--- config.mk ---
export PLATFORM = ihp-sg13g2
export DESIGN_NAME = mem_lsu
export DESIGN_NICKNAME = d
export VERILOG_FILES = /design/src/rtl/mem_lsu_pkg.sv /design/src/rtl/mem_lsu_align.sv /design/src/rtl/mem_lsu.sv
export SDC_FILE = /design/constraint.sdc
export NUM_CORES = 1
export LEC_CHECK = 0
export BUFFER_PORTS_ARGS = -buffer_cell sg13g2_buf_4
export CORE_ASPECT_RATIO = 1.25
export CORE_UTILIZATION = 35
export CTS_CLUSTER_DIAMETER = 30
export DETAILED_ROUTE_END_ITERATION = 6
export PLACE_DENSITY = 0.55
export SYNTH_ARGS = -nofsm -noshare
export SYNTH_HDL_FRONTEND = slang
export SYNTH_HIERARCHICAL = 1
export SYNTH_SLANG_ARGS = --single-unit
--- constraint.sdc ---
create_clock -name iClock -period 3.86 [get_ports iClock]
set_input_delay 0.772 -clock iClock [delete_from_list [all_inputs] [get_ports iClock]]
set_output_delay 0.772 -clock iClock [all_outputs]
set_load 0.01 [all_outputs]
--- src/rtl/mem_lsu_pkg.sv ---
`default_nettype none
// +--------------------------------------------------------------------------+
// | mem_lsu_pkg : shared encodings and helpers for the load/store unit       |
// | rev 1.0                                                                  |
// +--------------------------------------------------------------------------+
package mem_lsu_pkg;

    localparam logic [2:0] F3_LB  = 3'b000;
    localparam logic [2:0] F3_LH  = 3'b001;
    localparam logic [2:0] F3_LW  = 3'b010;
    localparam logic [2:0] F3_LD  = 3'b011;
    localparam logic [2:0] F3_LBU = 3'b100;
    localparam logic [2:0] F3_LHU = 3'b101;
    localparam logic [2:0] F3_LWU = 3'b110;
    localparam logic [2:0] F3_LILLEGAL = 3'b111;

    localparam logic [2:0] F3_SB = 3'b000;
    localparam logic [2:0] F3_SH = 3'b001;
    localparam logic [2:0] F3_SW = 3'b010;
    localparam logic [2:0] F3_SD = 3'b011;

    localparam logic [1:0] SZ_B = 2'd0;
    localparam logic [1:0] SZ_H = 2'd1;
    localparam logic [1:0] SZ_W = 2'd2;
    localparam logic [1:0] SZ_D = 2'd3;

    localparam int LAT_CNT_W = 4;

    typedef enum logic [1:0] {
        IDLE   = 2'd0,
        ACCESS = 2'd1,
        WAIT   = 2'd2,
        RESP   = 2'd3
    } state_t;

    function automatic logic [7:0] size_from_funct3(input logic [2:0] funct3);
        return 8'd1 << funct3[1:0];
    endfunction

    // Low address bits that must be zero for an access of this size.
    function automatic logic [2:0] align_mask(input logic [2:0] funct3);
        return ~(3'b111 << funct3[1:0]);
    endfunction

endpackage
`default_nettype wire

--- src/rtl/mem_lsu_align.sv ---
`default_nettype none
// +--------------------------------------------------------------------------+
// | mem_lsu_align : load lane select by byte offset, truncate and extend     |
// | rev 1.0                                                                  |
// +--------------------------------------------------------------------------+
module mem_lsu_align
    import mem_lsu_pkg::*;
#(
    parameter int XLEN = 64
) (
    input  logic [XLEN-1:0] rd_data,
    input  logic [2:0]      offset,
    input  logic [2:0]      funct3,
    output logic [XLEN-1:0] load_data
);

    logic [XLEN-1:0] lane;
    logic            zext;

    assign lane = rd_data >> {offset, 3'b000};
    assign zext = funct3[2];

    always_comb begin
        load_data = lane;
        case (funct3[1:0])
            SZ_B: load_data = {{(XLEN-8){~zext & lane[7]}},   lane[7:0]};
            SZ_H: load_data = {{(XLEN-16){~zext & lane[15]}}, lane[15:0]};
            SZ_W: load_data = {{(XLEN-32){~zext & lane[31]}}, lane[31:0]};
            default: load_data = lane;
        endcase
    end

endmodule
`default_nettype wire

--- src/rtl/mem_lsu.sv ---
`default_nettype none
// +--------------------------------------------------------------------------+
// | mem_lsu : multi-cycle load/store unit in front of the DPI memory block   |
// | rev 1.0                                                                  |
// +--------------------------------------------------------------------------+
module mem_lsu
    import mem_lsu_pkg::*;
#(
    parameter int LATENCY = 0,
    parameter int XLEN    = 64
) (
    input  logic            iClock,
    input  logic            iReset,
    input  logic            iReqValid,
    output logic            oReqReady,
    input  logic            iReqWrite,
    input  logic [XLEN-1:0] iReqAddr,
    input  logic [XLEN-1:0] iReqWrData,
    input  logic [2:0]      iReqFunct3,
    output logic            oRespValid,
    input  logic            iRespReady,
    output logic [XLEN-1:0] oRespData,
    output logic            oRespErr,
    output logic [XLEN-1:0] oMemRdAddrLoad,
    input  logic [XLEN-1:0] iMemRdDataLoad,
    output logic            oMemWrEn,
    output logic [XLEN-1:0] oMemWrAddr,
    output logic [XLEN-1:0] oMemWrData,
    output logic [7:0]      oMemWrLen
);

    localparam logic [LAT_CNT_W-1:0] LAT_LAST =
        LAT_CNT_W'((LATENCY > 0) ? LATENCY - 1 : 0);

    state_t                 state, state_next;
    logic                   req_write;
    logic [2:0]             req_offset;
    logic [2:0]             req_funct3;
    logic [LAT_CNT_W-1:0]   wait_cnt;
    logic                   resp_valid;
    logic                   resp_err;
    logic [XLEN-1:0]        resp_data;
    logic [XLEN-1:0]        rd_addr;
    logic                   wr_en;
    logic [XLEN-1:0]        wr_addr;
    logic [XLEN-1:0]        wr_data;
    logic [7:0]             wr_len;

    logic                   in_illegal;
    logic                   in_misaligned;
    logic                   in_ok;
    logic [XLEN-1:0]        in_wr_masked;
    logic [XLEN-1:0]        load_ext;
    logic                   capture;

    assign in_illegal    = iReqWrite ? iReqFunct3[2] : (iReqFunct3 == F3_LILLEGAL);
    assign in_misaligned = (iReqAddr[2:0] & align_mask(iReqFunct3)) != 3'd0;
    assign in_ok         = ~in_illegal & ~in_misaligned;

    always_comb begin
        in_wr_masked = iReqWrData;
        case (iReqFunct3[1:0])
            SZ_B: in_wr_masked = {{(XLEN-8){1'b0}},  iReqWrData[7:0]};
            SZ_H: in_wr_masked = {{(XLEN-16){1'b0}}, iReqWrData[15:0]};
            SZ_W: in_wr_masked = {{(XLEN-32){1'b0}}, iReqWrData[31:0]};
            default: in_wr_masked = iReqWrData;
        endcase
    end

    mem_lsu_align #(
        .XLEN(XLEN)
    ) u_align (
        .rd_data   (iMemRdDataLoad),
        .offset    (req_offset),
        .funct3    (req_funct3),
        .load_data (load_ext)
    );

    // Load data is sampled on the edge that leaves the final ACCESS/WAIT cycle.
    assign capture = ~req_write &&
                     (((state == ACCESS) && (LATENCY == 0)) ||
                      ((state == WAIT) && (wait_cnt == LAT_LAST)));

    always_ff @(posedge iClock) begin
        if (!iReset) begin
            state <= IDLE;
        end else begin
            state <= state_next;
        end
    end

    always_comb begin
        state_next = state;
        case (state)
            IDLE:    if (iReqValid) state_next = in_ok ? ACCESS : RESP;
            ACCESS:  state_next = (LATENCY > 0) ? WAIT : RESP;
            WAIT:    if (wait_cnt == LAT_LAST) state_next = RESP;
            RESP:    if (resp_valid && iRespReady) state_next = IDLE;
            default: state_next = IDLE;
        endcase
    end

    always_ff @(posedge iClock) begin
        if (!iReset) begin
            req_write  <= 1'b0;
            req_offset <= 3'd0;
            req_funct3 <= 3'd0;
            wait_cnt   <= '0;
            resp_valid <= 1'b0;
            resp_err   <= 1'b0;
            resp_data  <= '0;
            rd_addr    <= '0;
            wr_en      <= 1'b0;
            wr_addr    <= '0;
            wr_data    <= '0;
            wr_len     <= 8'd0;
        end else begin
            // Store port idles at zero so repeated identical stores still toggle.
            wr_en   <= 1'b0;
            wr_addr <= '0;
            wr_data <= '0;
            wr_len  <= 8'd0;
            case (state)
                IDLE: begin
                    if (iReqValid) begin
                        req_write  <= iReqWrite;
                        req_offset <= iReqAddr[2:0];
                        req_funct3 <= iReqFunct3;
                        resp_data  <= '0;
                        resp_err   <= ~in_ok;
                        if (in_ok && iReqWrite) begin
                            wr_en   <= 1'b1;
                            wr_addr <= iReqAddr;
                            wr_data <= in_wr_masked;
                            wr_len  <= size_from_funct3(iReqFunct3);
                        end else if (in_ok) begin
                            rd_addr <= {iReqAddr[XLEN-1:3], 3'b000};
                        end
                    end
                end
                ACCESS: begin
                    wait_cnt <= '0;
                    if (capture) resp_data <= load_ext;
                end
                WAIT: begin
                    wait_cnt <= wait_cnt + LAT_CNT_W'(1);
                    if (capture) resp_data <= load_ext;
                end
                RESP: begin
                    // Valid rises one cycle after entering RESP and drops on handshake.
                    if (!resp_valid) begin
                        resp_valid <= 1'b1;
                    end else if (iRespReady) begin
                        resp_valid <= 1'b0;
                        resp_err   <= 1'b0;
                        resp_data  <= '0;
                    end
                end
                default: ;
            endcase
        end
    end

    assign oReqReady      = (state == IDLE);
    assign oRespValid     = resp_valid;
    assign oRespErr       = resp_err;
    assign oRespData      = resp_data;
    assign oMemRdAddrLoad = rd_addr;
    assign oMemWrEn       = wr_en;
    assign oMemWrAddr     = wr_addr;
    assign oMemWrData     = wr_data;
    assign oMemWrLen      = wr_len;

endmodule
`default_nettype wire

==> Yosys cells after proc, flatten, opt, wreduce, memory -nomap -nowiden <==
Index checks and enable logic that the tools add are counted.
W data, S select, Z words.
{ "op_classes": {"add_sub_neg": 1, "n_eq_ne": 14, "n_shift": 3, "muxes": 21, "bitwise_logic": 12, "n_reduce_logical": 20} }
{ "ops": {"columns": ["operator", "n"], "rows": [
  ["$pmux W64 S3", 3],
  ["$mux W64", 4],
  ["$shr A64 B6 Y64", 1],
  ["$reduce_and A4 Y1", 4],
  ["$eq A2 B2 Y1 const B", 4],
  ["$mux W2", 4],
  ["$ne A2 B2 Y1 const B", 4],
  ["$pmux W2 S4", 1],
  ["$pmux W4 S2", 1],
  ["$shl A1 B2 Y8 const A", 1],
  ["$mux W1", 7],
  ["$eq A2 B1 Y1 const B", 3],
  ["$logic_not A2 Y1", 3],
  ["$not A1 Y1", 6],
  ["$reduce_and A3 Y1", 2],
  ["$add A4 B1 Y4 const B", 1],
  ["$and A1 B1 Y1", 4],
  ["$logic_and A1 B1 Y1", 4],
  ["$logic_not A4 Y1", 1],
  ["$ne A2 B1 Y1 const B", 2],
  ["$reduce_bool A2 Y1", 2],
  ["$and A3 B3 Y3", 1],
  ["$eq A3 B3 Y1 const B", 1],
  ["$not A3 Y3", 1],
  ["other kinds (6)", 6]
]} }
{ "word_totals": {"regBits": 277, "word_cells": 84} }

==> Logic depth before layout (Yosys ltp) <==
Gate-level depths: netlist of the first run.
{ "depth": {"ltp_word": 9, "ltp_mapped": 11, "mapped_depth_nobuf": 6} }

==> Hierarchy <==
The synthesis of the first run kept the hierarchy.
{ "by_module_without_submodules": {"columns": ["module", "n_inst", "cells_each", "area_per_inst_um2", "seq_area_each_um2"], "rows": [
  ["mem_lsu", 1, 948, 20052.7, 13373.9],
  ["mem_lsu_align", 1, 303, 3863.9, 0.0]
]} }

==> Worst setup path after synthesis of the first run <==
Ideal clock, no wire load.
{ "synth_timing": {"path_kind": "input-to-reg", "start": "in iReqFunct3[0]", "end": "reg rd_addr[10] (netlist: oMemRdAddrLoad[10])", "setup_time_ns": 0.122, "arrival_ns": 1.727, "t_required_ns": 3.738, "slack_ns": 2.011, "path_stages": 8, "path_buffers": 4, "cell_sequence": "or2_1 buf_2 a21o_1 buf_2 nor4_1 buf_2 buf_2 mux2_1"} }
{ "synth_via": {"elab_chain_len": 9, "word_cells_on_any_way": 12, "classes_between": "1 x eq/ne; 1 x shift; 1 x mux; 6 x bitwise; 3 x reduce/logical"} }
{ "synth_lines": {"columns": ["element", "line", "source"], "rows": [
  ["from (decl)", "mem_lsu.sv:19", "input logic [2:0] iReqFunct3,"],
  ["$shl A3 B2 Y3", "mem_lsu_pkg.sv:42", "return ~(3'b111 << funct3[1:0]);"],
  ["$not A3 Y3", "mem_lsu_pkg.sv:42", null],
  ["$and A3 B3 Y3", "mem_lsu.sv:57", "assign in_misaligned = (iReqAddr[2:0] & align_mask(iReqFunct3)) != 3'd0;"],
  ["$reduce_bool A3 Y1", "mem_lsu.sv:57", null],
  ["$not A1 Y1", "mem_lsu.sv:58", "assign in_ok = ~in_illegal & ~in_misaligned;"],
  ["$and A1 B1 Y1 *", "mem_lsu.sv:58", null],
  ["$logic_and A1 B1 Y1", "mem_lsu.sv:131", "if (in_ok && iReqWrite) begin"],
  ["$not A1 Y1 (no source line)", null, null],
  ["$reduce_and A4 Y1 (no source line) *", null, null],
  ["to (signal assigned)", "mem_lsu.sv:137", "rd_addr <= {iReqAddr[XLEN-1:3], 3'b000};"],
  ["to (decl)", "mem_lsu.sv:43", "logic [XLEN-1:0] rd_addr;"]
]} }
Every way passes the cells marked *; elsewhere a longest branch is shown, timed or not.
A chain may end at the register's enable or synchronous reset.

==> Worst setup path in the final report of the first run <==
{ "layout_timing": {"start": "reg req_offset[0]", "end": "reg resp_data[13] (netlist: oRespData[13])"} }
{ "layout_via": {"elab_chain_len": 5} }
{ "layout_lines": {"columns": ["element", "line", "source"], "rows": [
  ["from (decl)", "mem_lsu.sv:37", "logic [2:0] req_offset;"],
  ["from (signal assigned)", "mem_lsu.sv:127", "req_offset <= iReqAddr[2:0];"],
  ["$shr A64 B6 Y64 *", "mem_lsu_align.sv:20", "assign lane = rd_data >> {offset, 3'b000};"],
  ["$and A1 B1 Y1", "mem_lsu_align.sv:26", "SZ_B: load_data = {{(XLEN-8){~zext & lane[7]}}, lane[7:0]};"],
  ["$pmux W64 S3 *", "mem_lsu_align.sv:25", "case (funct3[1:0])"],
  ["named net load_ext[13]", "mem_lsu.sv:53", "logic [XLEN-1:0] load_ext;"],
  ["$mux W64 *", "mem_lsu.sv:143, mem_lsu.sv:147", null],
  ["$pmux W64 S3 *", "mem_lsu.sv:123", "case (state)"],
  ["to (signal assigned)", "mem_lsu.sv:143", "if (capture) resp_data <= load_ext;"],
  ["to (signal assigned)", "mem_lsu.sv:147", "if (capture) resp_data <= load_ext;"],
  ["to (decl)", "mem_lsu.sv:42", "logic [XLEN-1:0] resp_data;"]
]} }
The timed path passes the listed nets; every way through them passes the cells marked *. The select of a mux whose other input is x is not followed.

==> metrics, run 1 <==
period utilisation layout 0.6088; post-cts sizing count 0; Routed Antenna Nets 0; FMAX 425.6 MHz; Worst-Skew Late Latency 0.33 ns; # diodes 0; initial drt markers 617; P_sw 1.790 mW; clk buf depth 3; Hold EP oRespData[54]$_SDFFE_PN0P_; ratio of cells with drive above 1 in the final layout 0.2793; Slew HR 0.7292; FF/Latch Area 13370 um^2; Starting Density 0.3569; leading area contributor after synthesis dfrbpq_1; Syn. warnings 4; Critical Path Max Stage Delay 0.31 ns; Crit. path cell count 11; Top FF cell, synth dfrbpq_1; Syn Inst Count 1251; Seq pwr share 0.397; n_taps 0; worst clock skew 0.03324 ns; Pwr per Cell Area 269.6 nW/um^2; max-fanout violation count 1; Final Slew Violations 0; root buf cell buf_16; Post-Syn Area per Cell 19.12 um^2; RSZ-0062 raised after global routing no; Hold Buf Count CTS 0; Slew @ Worst Pin 0.6791 ns; final hold violations 0; largest net degree at the start of global routing 17; CP cell instances buf_1 -> buf_1 -> buf_1 -> buf_1 -> buf_1 -> mux2_1 -> a22oi_1 -> o21ai_1 -> a21o_1 -> nand3_1 -> o21ai_1; vias in the first global route 12052; reg2reg setup slack 1.51 ns; fin crit period 2.350 ns; Hold Slack 0.2963 ns; FILL cells 3537; Setup Buffers After CTS 0; placed cell area 32460 um^2; final net count 2314; Pre-antenna DRT Iters 4; Die ar. 87970 um^2; routed via count 11164; status complete, but fails checks; Vert. Die Dim 327.3 um; initial antenna violation count 0; worst r2r src req_offset[0]$_SDFFE_PN0P_; Metal4 wire length 1487 um; FF-to-FF End oRespData[13]$_SDFFE_PN0P_; routed wire length per instance 30.69 um; gp weighted congestion 0.5754; maximum vdd ir drop 8351 uV; Crit Path Max Fanout 8; failing checks max-fanout violations; post-synthesis cell type count 35; first-pass GRT wire length 95540 um; HP Class flop to flop; Worst-path clk slew 0.02 ns; CTS tree built; Crit path required time 4.03 ns; clk sink count 273; DP HPWL 55940 um; CP delay by family, top buffers and inverters; area of the multi-input gates 9237 um^2; total CTS buffers 96; Static Leak 2192 nW; CP Capture Type flop; Vias/cell 5.154; #FFs+latches synth 273; hold_sp oRespData[54]$_SDFFE_PN0P_; Metal3 routed WL 32660 um; core area 67020 um^2; number of remaining DRC errors 0; CP dominant cell by count buf_1; CP arrival 2.52 ns; max-cap check violation count 0; Pint 8.327 mW; synth top area cells dfrbpq_1 (56%), mux2_1 (10%), and2_1 (8.8%); top cell type's share of synthesized area 0.5592; Slowest-stage cell, CP o21ai_1; post-synthesis sequential area ratio 0.5592; crit path kind flop to flop; IO Port Bufs 460; post-route insts no fill 2166; IO Pins 468; area grow syn2layout 56.92%; cell area after synthesis 23920 um^2; CP bufs+invs 5; finished layout cell area 37530 um^2; cell depth of the worst hold path 2; row cnt 76; wl on Metal2 32330 um; Die X 268.8 um; final setup fails 0; # placed instances 2016; worst r2r path cells 11; combinational power share 0.073; Post-Route WL 66490 um; Worst setup SP type flop; setup TNS 0 ns; synth cell count leaders dfrbpq_1 (273), and2_1 (233), mux2_1 (133); overall routing resource usage 0.09806; Switching Fraction 0.1769; Clock power frac 0.530; top-count cell post-synth dfrbpq_1; grt ovf 0; H-tree levels 4
## layer usage
| metal | vias up | track usage | share of wire |
|---|---|---|---|
| Metal1 | 5996 | - | - |
| Metal2 | 4985 | 0.2235 | 0.49 |
| Metal3 | 181 | 0.1718 | 0.49 |
| Metal4 | 2 | 0.001414 | 0.022 |
| Metal5 | - | 0 | 0.000045 |
## worst max-delay path by stage
stage	startpoint	endpoint	slack, ns
6_report	req_offset[0]$_SDFFE_PN0P_	oRespData[13]$_SDFFE_PN0P_	1.51
5_1_grt	req_offset[0]$_SDFFE_PN0P_	oRespData[13]$_SDFFE_PN0P_	1.35
4_1_cts	req_offset[0]$_SDFFE_PN0P_	oRespData[13]$_SDFFE_PN0P_	1.52
3_5_place_dp	iReqFunct3[1]	oMemRdAddrLoad[51]$_SDFFE_PN0P_	1.37
3_3_place_gp	iReqFunct3[1]	oMemRdAddrLoad[40]$_SDFFE_PN0P_	1.41
2_1_floorplan	iReqFunct3[0]	oMemRdAddrLoad[10]$_SDFFE_PN0P_	2.01
## worst reg2reg max path: cells and delay by family, from the launching register on
family,cells,stage delay (ns)
compound gates,4,0.66
buf+inv,5,1.04
flops,1,0.26
mux,1,0.16
simple gates,1,0.11
## flip-flops by register name, summed over array words and instances, names as in the netlist
signal          cells
oRespValid          1
oMemWrEn            1
state               2
oMemRdAddrLoad     61
oMemWrLen           4
wait_cnt            4
req_funct3          3
req_write           1
oRespData          64
oRespErr            1
oMemWrAddr         64
req_offset          3
oMemWrData         64
## power by group through the flow
stage	logic [mW]	clock network, mW	registers [mW]
2_1_floorplan	0.399	0	4.04
3_3_place_gp	0.734	0	4.04
3_5_place_dp	0.737	0	4.04
4_1_cts	0.741	5.41	4.02
5_1_grt	0.811	5.57	4.02
6_report	0.739	5.36	4.02
## cells by family (layout without fill, tap and decap cells)
| family | Yosys count | count (layout) | share of synthesized area |
|---|---|---|---|
| DFF | 273 | 273 | 0.5592 |
| other | 2 | 280 | 0.0006069 |
| muxes | 143 | 143 | 0.1161 |
| AOI/OAI and AO/OA | 144 | 144 | 0.05869 |
| buffers and inverters | 128 | 765 | 0.05401 |
| and+or+nand+nor | 561 | 561 | 0.2114 |
## cells in the final DEF, fill, tap and decap left out
cell	count
buf_1	141
and3_1	25
nor2_1	10
tielo	7
nor2b_1	14
nand4_1	36
mux4_1	9
tiehi	273
nor3_1	7
a21oi_1	22
and2_1	233
nand2_2	1
inv_2	17
a221oi_1	1
buf_16	101
or2_1	9
inv_4	6
nand3_1	81
nor4_2	1
inv_1	24
mux2_1	133
buf_8	9
or3_1	1
a21o_1	15
buf_4	462
nand3b_1	3
o21ai_1	85
nor4_1	3
nor2b_2	1
buf_2	5
nor2_2	1
nand2_1	116
nand2b_1	19
dfrbpq_1	273
a22oi_1	21
mux2_2	1
## area by class of cell
cell class              instances  share of cell area
flip-flops and latches        273              0.3563
clock buffers                 110              0.1277
inverters                       7            0.001064
multi-input cells             848              0.2461
repair buffers                608              0.2072
tie cells                     280             0.05415
clock inverters                40            0.007445
## through the flow
| stage | util | total power [mW] | setup slack [ns] |
|---|---|---|---|
| finish | 0.5600 | 10.12 | 1.510 |
| global route | 0.5600 | 10.41 | 1.354 |
| CTS | 0.5600 | 10.17 | 1.516 |
| detailed placement | 0.4843 | 4.779 | 1.369 |
| global placement | 0.4843 | 4.776 | 1.406 |
| floorplan | - | 4.438 | 2.011 |
Note: power is estimated with default switching activity, not from simulation.
==> run 2, diff against run 1 <==
Settings changed: ABC_AREA set to 1, PLACE_DENSITY 0.55 to 0.54.
Clock period 3.86 ns to 2.3 ns, I/O delays scaled along.
==> run 2 against run 1 <==
  * The flow still finishes with violations (max-fanout violations)
  * Hold slack worse by 0.010 ns
  * Critical path depth is 2 lower
  * Register-to-register slack worse by 1.1 ns
  * Count of clock-buffer cells in the layout is 2 lower
  * Design area is 2.8% higher
  * Global-route usage is 1.0 points higher
  * Setup slack worse by 1.1 ns
  * Sequential share of layout area is 0.96 points lower
  * Synthesized area is 2.5% higher
  * Synthesized cell count is 27% higher
  * Die area is 2.2% higher
  * Fmax is 27% higher
  * Critical endpoint is now oMemRdAddrLoad[41]$_SDFFE_PN0P_
==> metrics, run 2 <==
routed wire length per instance 29.60 um (-3.6%); H-tree levels 4 (unchanged); Final Slew Violations 0 (unchanged); CP bufs+invs 4 (-1); Syn. warnings 4 (unchanged); Pre-antenna DRT Iters 4 (unchanged); clk sink count 273 (unchanged); commonest non-fill, non-tap cells in the layout buf_4 (463), dfrbpq_1 (273), tiehi (273); vias in the first global route 13803 (+15%); Die X 271.7 um (+1.1%); leading area contributor after synthesis dfrbpq_1; HP Class flop to flop; Critical Path Max Stage Delay 0.48 ns (+0.17 ns); Pwr per Cell Area 502.4 nW/um^2 (+86%); max-fanout violation count 1 (unchanged); Crit Path Max Fanout 8 (unchanged); cell area after synthesis 24510 um^2 (+2.5%); Top FF cell, synth dfrbpq_1; post-synthesis cell type count 32 (-8.6%); top cell type's share of synthesized area 0.5457 (-0.01347); # diodes 0 (unchanged); Hold Slack 0.2862 ns (-0.01008 ns); Setup Buffers After CTS 0 (unchanged); worst clock skew 0.008454 ns (-0.02478 ns); gp weighted congestion 0.6043 (+5.0%); post-synthesis sequential area ratio 0.5457 (-0.01347); crit path kind flop to flop; Worst-Skew Late Latency 0.32 ns (about the same); synth top area cells dfrbpq_1 (55%), a21oi_1 (7.0%), nand3_1 (6.8%); period utilisation layout 0.8063 (+0.1975); setup TNS 0 ns (unchanged); wl on Metal2 39460 um (+22%); Post-Syn Area per Cell 15.46 um^2 (-19%); Slowest-stage cell, CP nor2_1; post-route worst setup slack 0.4455 ns (-1.065 ns); clk buf depth 3 (unchanged); Syn Inst Count 1585 (+27%); commonest non-fill, non-tap cell in the layout buf_4; post-cts sizing count 0 (unchanged); FMAX 539.2 MHz (+27%); IO Pins 468 (unchanged); routed via count 13387 (+20%); CTS tree built; Metal3 routed WL 32500 um (-0.51%); CP delay by family, top simple AND/OR/NAND/NOR gates; root buf cell buf_16; Hold Buf Count CTS 0 (unchanged); Vias/cell 5.273 (+2.3%); failing checks max-fanout violations; max-cap check violation count 0 (unchanged); Worst-path clk slew 0.02 ns (about the same); overall routing resource usage 0.1082 (+0.01018); Die ar. 89880 um^2 (+2.2%); CP arrival 2.04 ns (-0.48 ns); ratio of cells with drive above 1 in the final layout 0.2540 (-0.02528); core area 68740 um^2 (+2.6%); first-pass GRT wire length 107500 um (+13%); DP HPWL 63790 um (+14%); total CTS buffers 97 (+1.0%); Vert. Die Dim 330.8 um (+1.1%); IO Port Bufs 460 (unchanged); final net count 2688 (+16%); #FFs+latches synth 273 (unchanged); fin crit period 1.854 ns (-0.4954 ns); Slew HR 0.7754 (+0.04625); Metal4 wire length 3188 um (+110%); CP Capture Type flop; row cnt 77 (+1.3%); maximum vdd ir drop 11980 uV (+43%); top-count cell post-synth dfrbpq_1; dpl ws 0.3123 ns (-1.057 ns); number of remaining DRC errors 0 (unchanged); Slew @ Worst Pin 0.5631 ns (-0.1160 ns); Static Leak 2200 nW (+0.37%); n_taps 0 (unchanged); Starting Density 0.3565 (about the same); utilization after layout 0.5611 (+0.001111); final setup fails 0 (unchanged); Routed Antenna Nets 0 (unchanged); Post-Route WL 75150 um (+13%); initial drt markers 703 (+14%); RSZ-0062 raised after global routing no; Worst setup SP type flop; final hold violations 0 (unchanged); Crit path required time 2.49 ns (-1.54 ns); initial antenna violation count 0 (unchanged); grt ovf 0 (unchanged); area grow syn2layout 57.38%; largest net degree at the start of global routing 17 (unchanged); CP cell instances nor2_2 -> nand2_2 -> nor2_1 -> buf_8 -> buf_8 -> buf_1 -> buf_1 -> a21oi_1 -> nor2_1; synth cell count leaders dfrbpq_1 (273), a21oi_1 (189), nand3_1 (183); status complete, but fails checks
[run 2: kinds of logic after synthesis]
group | after synthesis | synth area share
flops | 273 | 0.5457
simple gates | 722 | 0.2496
compound gates | 279 | 0.1054
other cells | 2 | 0.0005923
buf+inv | 296 | 0.08929
mux | 11 | 0.008144
xor+xnor | 2 | 0.001185
[run 2: routing by layer]
metal | GRT usage | vias up | part of all wire
Metal5 | 0 | - | 0.000053
Metal3 | 0.1665 | 305 | 0.43
Metal2 | 0.2699 | 6026 | 0.53
Metal1 | - | 7052 | -
Metal4 | 0.007012 | 4 | 0.042
[run 2: area by class of cell]
class | instances | area (um^2)
tie cells | 280 | 2032
multi-input cells | 1014 | 8930
fillers | 3790 | 30170
clock inverters | 42 | 288.5
clock buffers | 108 | 4703
flip-flops and latches | 273 | 13370
repair buffers | 674 | 8413
inverters | 148 | 829.2
[run 2: where the power goes]
part	switching [mW]	total, mW	internal (mW)
combinational	2.05	3.37	1.32
sequential	0.170	7.15	6.98
clock	2.27	8.86	6.59
[run 2: metrics by stage]
| stage | cell area, um^2 | std cells | power [mW] |
|---|---|---|---|
| 6_report | 38570 | 2539 | 19.38 |
| 5_1_grt | 38570 | 2539 | 20.09 |
| 4_1_cts | 38570 | 2539 | 19.46 |
| 3_5_place_dp | 33580 | 2389 | 10.56 |
| 3_3_place_gp | 33570 | 2388 | 10.54 |
| 2_1_floorplan | 26520 | 1863 | 9.084 |
[run 2: worst paths after layout]
| check | startpoint | end | slack (ns) | depth (start not counted) |
|---|---|---|---|---|
| setup / recovery | state[1]$_SDFFE_PN0P_ | oMemRdAddrLoad[41]$_SDFFE_PN0P_ | 0.45 | 9 |
| hold / removal | oMemRdAddrLoad[60]$_SDFFE_PN0P_ | oMemRdAddrLoad[60]$_SDFFE_PN0P_ | 0.29 | 2 |
| setup reg to reg | state[1]$_SDFFE_PN0P_ | oMemRdAddrLoad[41]$_SDFFE_PN0P_ | 0.45 | 9 |
| hold reg to reg | oMemRdAddrLoad[60]$_SDFFE_PN0P_ | oMemRdAddrLoad[60]$_SDFFE_PN0P_ | 0.29 | 2 |
[run 2: worst min-delay path: stages, from the launching register on]
cell and delay [ns]:
dfrbpq_1 0.17, a21oi_1 0.04, nor2_1 0.03
==> run 3, diff against run 2 <==
Clock period 2.3 ns to 1.8 ns, I/O delays scaled along.
==> run 3 against run 2 <==
  * The flow still finishes with violations (max-fanout violations)
  * Core utilization is 0.27 points higher
  * Register-to-register slack got worse by 0.34 ns
  * Count of clock-buffer cells in the layout increased by 2
  * Critical path type unchanged
  * Largest power group unchanged
==> metrics, run 3 (synthesized netlist as in run 2, its figures left out) <==
Slowest-stage cell, CP dfrbpq_1; row cnt 77 (unchanged); post-cts sizing count 1 (+1); FF/Latch Area 13380 um^2 (about the same); overall routing resource usage 0.1102 (+0.001955); worst clock skew 0.006544 ns (-0.001910 ns); first-pass GRT wire length 109700 um (+2.0%); Worst-Skew Late Latency 0.32 ns (about the same); FILL cells 3874 (+2.2%); Die X 271.7 um (unchanged); worst r2r path cells 11 (+2); Worst-path clk slew 0.02 ns (about the same); area of the multi-input gates 8938 um^2 (about the same); finished layout cell area 38760 um^2 (+0.48%); max-cap check violation count 0 (unchanged); RSZ-0062 raised after global routing no; Worst setup SP type flop; final net count 2710 (+0.82%); Hold Slack 0.1946 ns (-0.09164 ns); failing checks max-fanout violations; DP HPWL 64770 um (+1.5%); maximum vdd ir drop 24570 uV (+110%); Slew HR 0.8473 (+0.07189); period utilisation layout 0.9439 (+0.1376); Crit path required time 1.98 ns (-0.51 ns); Post-Route WL 76550 um (+1.9%); CP arrival 1.88 ns (-0.16 ns); commonest non-fill, non-tap cell in the layout buf_4; CP cell instances inv_2 -> buf_1 -> buf_1 -> buf_2 -> buf_1 -> nand2_1 -> nand2_1 -> a21oi_1 -> o21ai_1 -> nand3_1 -> a21oi_1; Pre-antenna DRT Iters 6 (+2); Pwr per Cell Area 642.4 nW/um^2 (+28%); fin crit period 1.699 ns (-0.1555 ns); hold_sp iReqWrData[56]; CP bufs+invs 5 (+1); IO Port Bufs 460 (unchanged); n_taps 0 (unchanged); core area 68740 um^2 (unchanged); Vias/cell 5.331 (+1.1%); CTS tree built; HP Class input port to flop; gp weighted congestion 0.6002 (-0.68%); # diodes 0 (unchanged); FMAX 588.6 MHz (+9.2%); utilization after layout 0.5639 (+0.002719); Starting Density 0.3565 (unchanged); setup TNS 0 ns (unchanged); IO Pins 468 (unchanged); Power Total 24.90 mW (+28%); grt ovf 0 (unchanged); placed cell area 33750 um^2 (+0.51%); worst r2r src req_offset[1]$_SDFFE_PN0P_; cell depth of the worst hold path 3 (+1); routed wire length per instance 29.87 um (+0.91%); initial drt markers 921 (+31%); CP dominant cell by count buf_1; clk sink count 273 (unchanged); reg2reg setup slack 0.10 ns (-0.34 ns); final setup fails 0 (unchanged); Hold Buf Count CTS 0 (unchanged); Hold EP oMemWrData[56]$_SDFF_PP0_; number of remaining DRC errors 0 (unchanged); Static Leak 2171 nW (-1.4%); initial antenna violation count 0 (unchanged); root buf cell buf_16; ratio of cells with drive above 1 in the final layout 0.2571 (+0.003084); vias in the first global route 14132 (+2.4%); FF-to-FF End oRespData[27]$_SDFFE_PN0P_; Slew @ Worst Pin 0.3829 ns (-0.1803 ns); commonest non-fill, non-tap cells in the layout buf_4 (467), tiehi (273), dfrbpq_1 (272); routed via count 13663 (+2.1%); Crit Path Max Fanout 8 (unchanged); Die ar. 89880 um^2 (unchanged); Critical Path Max Stage Delay 0.26 ns (-0.22 ns); status complete, but fails checks; final hold violations 0 (unchanged); crit path kind flop to flop; CP Capture Type flop; Vert. Die Dim 330.8 um (unchanged); Final Slew Violations 0 (unchanged); Setup Buffers After CTS 0 (unchanged); max-fanout violation count 1 (unchanged); largest net degree at the start of global routing 17 (unchanged); area grow syn2layout 58.15%; Routed Antenna Nets 0 (unchanged); H-tree levels 4 (unchanged); clk buf depth 3 (unchanged); CP delay by family, top buffers and inverters; total CTS buffers 97 (unchanged)
[run 3: cell count changes in the layout (fill, tap and decap cells not counted), sizes merged]
cell / before / now
buf: 782 / 806
[run 3: cell type report]
class	instances	area share
Timing Repair Buffer	696	0.2217
Clock inverter	42	0.007350
Inverter	148	0.02139
Sequential cell	273	0.3451
Clock buffer	110	0.1214
Multi-Input combinational cell	1014	0.2306
Tie cell	280	0.05243
[run 3: how the worst max path moves through the flow]
stage,to,start,cells past startpoint,slack [ns]
after floorplan,oMemWrLen[2]$_SDFF_PN0_,iReqFunct3[0],12,0.52
after global placement,oRespData[14]$_SDFFE_PN0P_,req_offset[0]$_SDFFE_PN0P_,11,0.05
after detailed placement,oRespData[14]$_SDFFE_PN0P_,req_offset[0]$_SDFFE_PN0P_,11,0.02
after CTS,oRespData[14]$_SDFFE_PN0P_,req_offset[1]$_SDFFE_PN0P_,10,0.08
after global routing,oRespData[36]$_SDFFE_PN0P_,req_offset[1]$_SDFFE_PN0P_,10,0.007
final,oRespData[27]$_SDFFE_PN0P_,req_offset[1]$_SDFFE_PN0P_,11,0.10
[run 3: worst min-delay path, delay by kind of cell]
kind	cells	cell delay, ns
buf+inv	2	0.09
simple gates	1	0.03
[run 3: stage by stage]
| stage | std cells | worst slack [ns] |
|---|---|---|
| 2_1_floorplan | 1863 | 0.5178 |
| 3_3_place_gp | 2411 | 0.04721 |
| 3_5_place_dp | 2411 | 0.01818 |
| 4_1_cts | 2563 | 0.07517 |
| 5_1_grt | 2563 | 0.007429 |
| 6_report | 2563 | 0.1011 |
[run 3: per-layer routing]
metal	vias to the layer above	wire length, um	GRT usage
Metal1	7115	-	-
Metal2	6188	39770	0.2746
Metal3	356	33340	0.1714
Metal4	4	3435	0.005008
Metal5	-	2	0
[run 3: power by group]
group	internal, mW	switching (mW)
clock	8.42	2.89
sequential	8.92	0.223
combinational	1.76	2.68
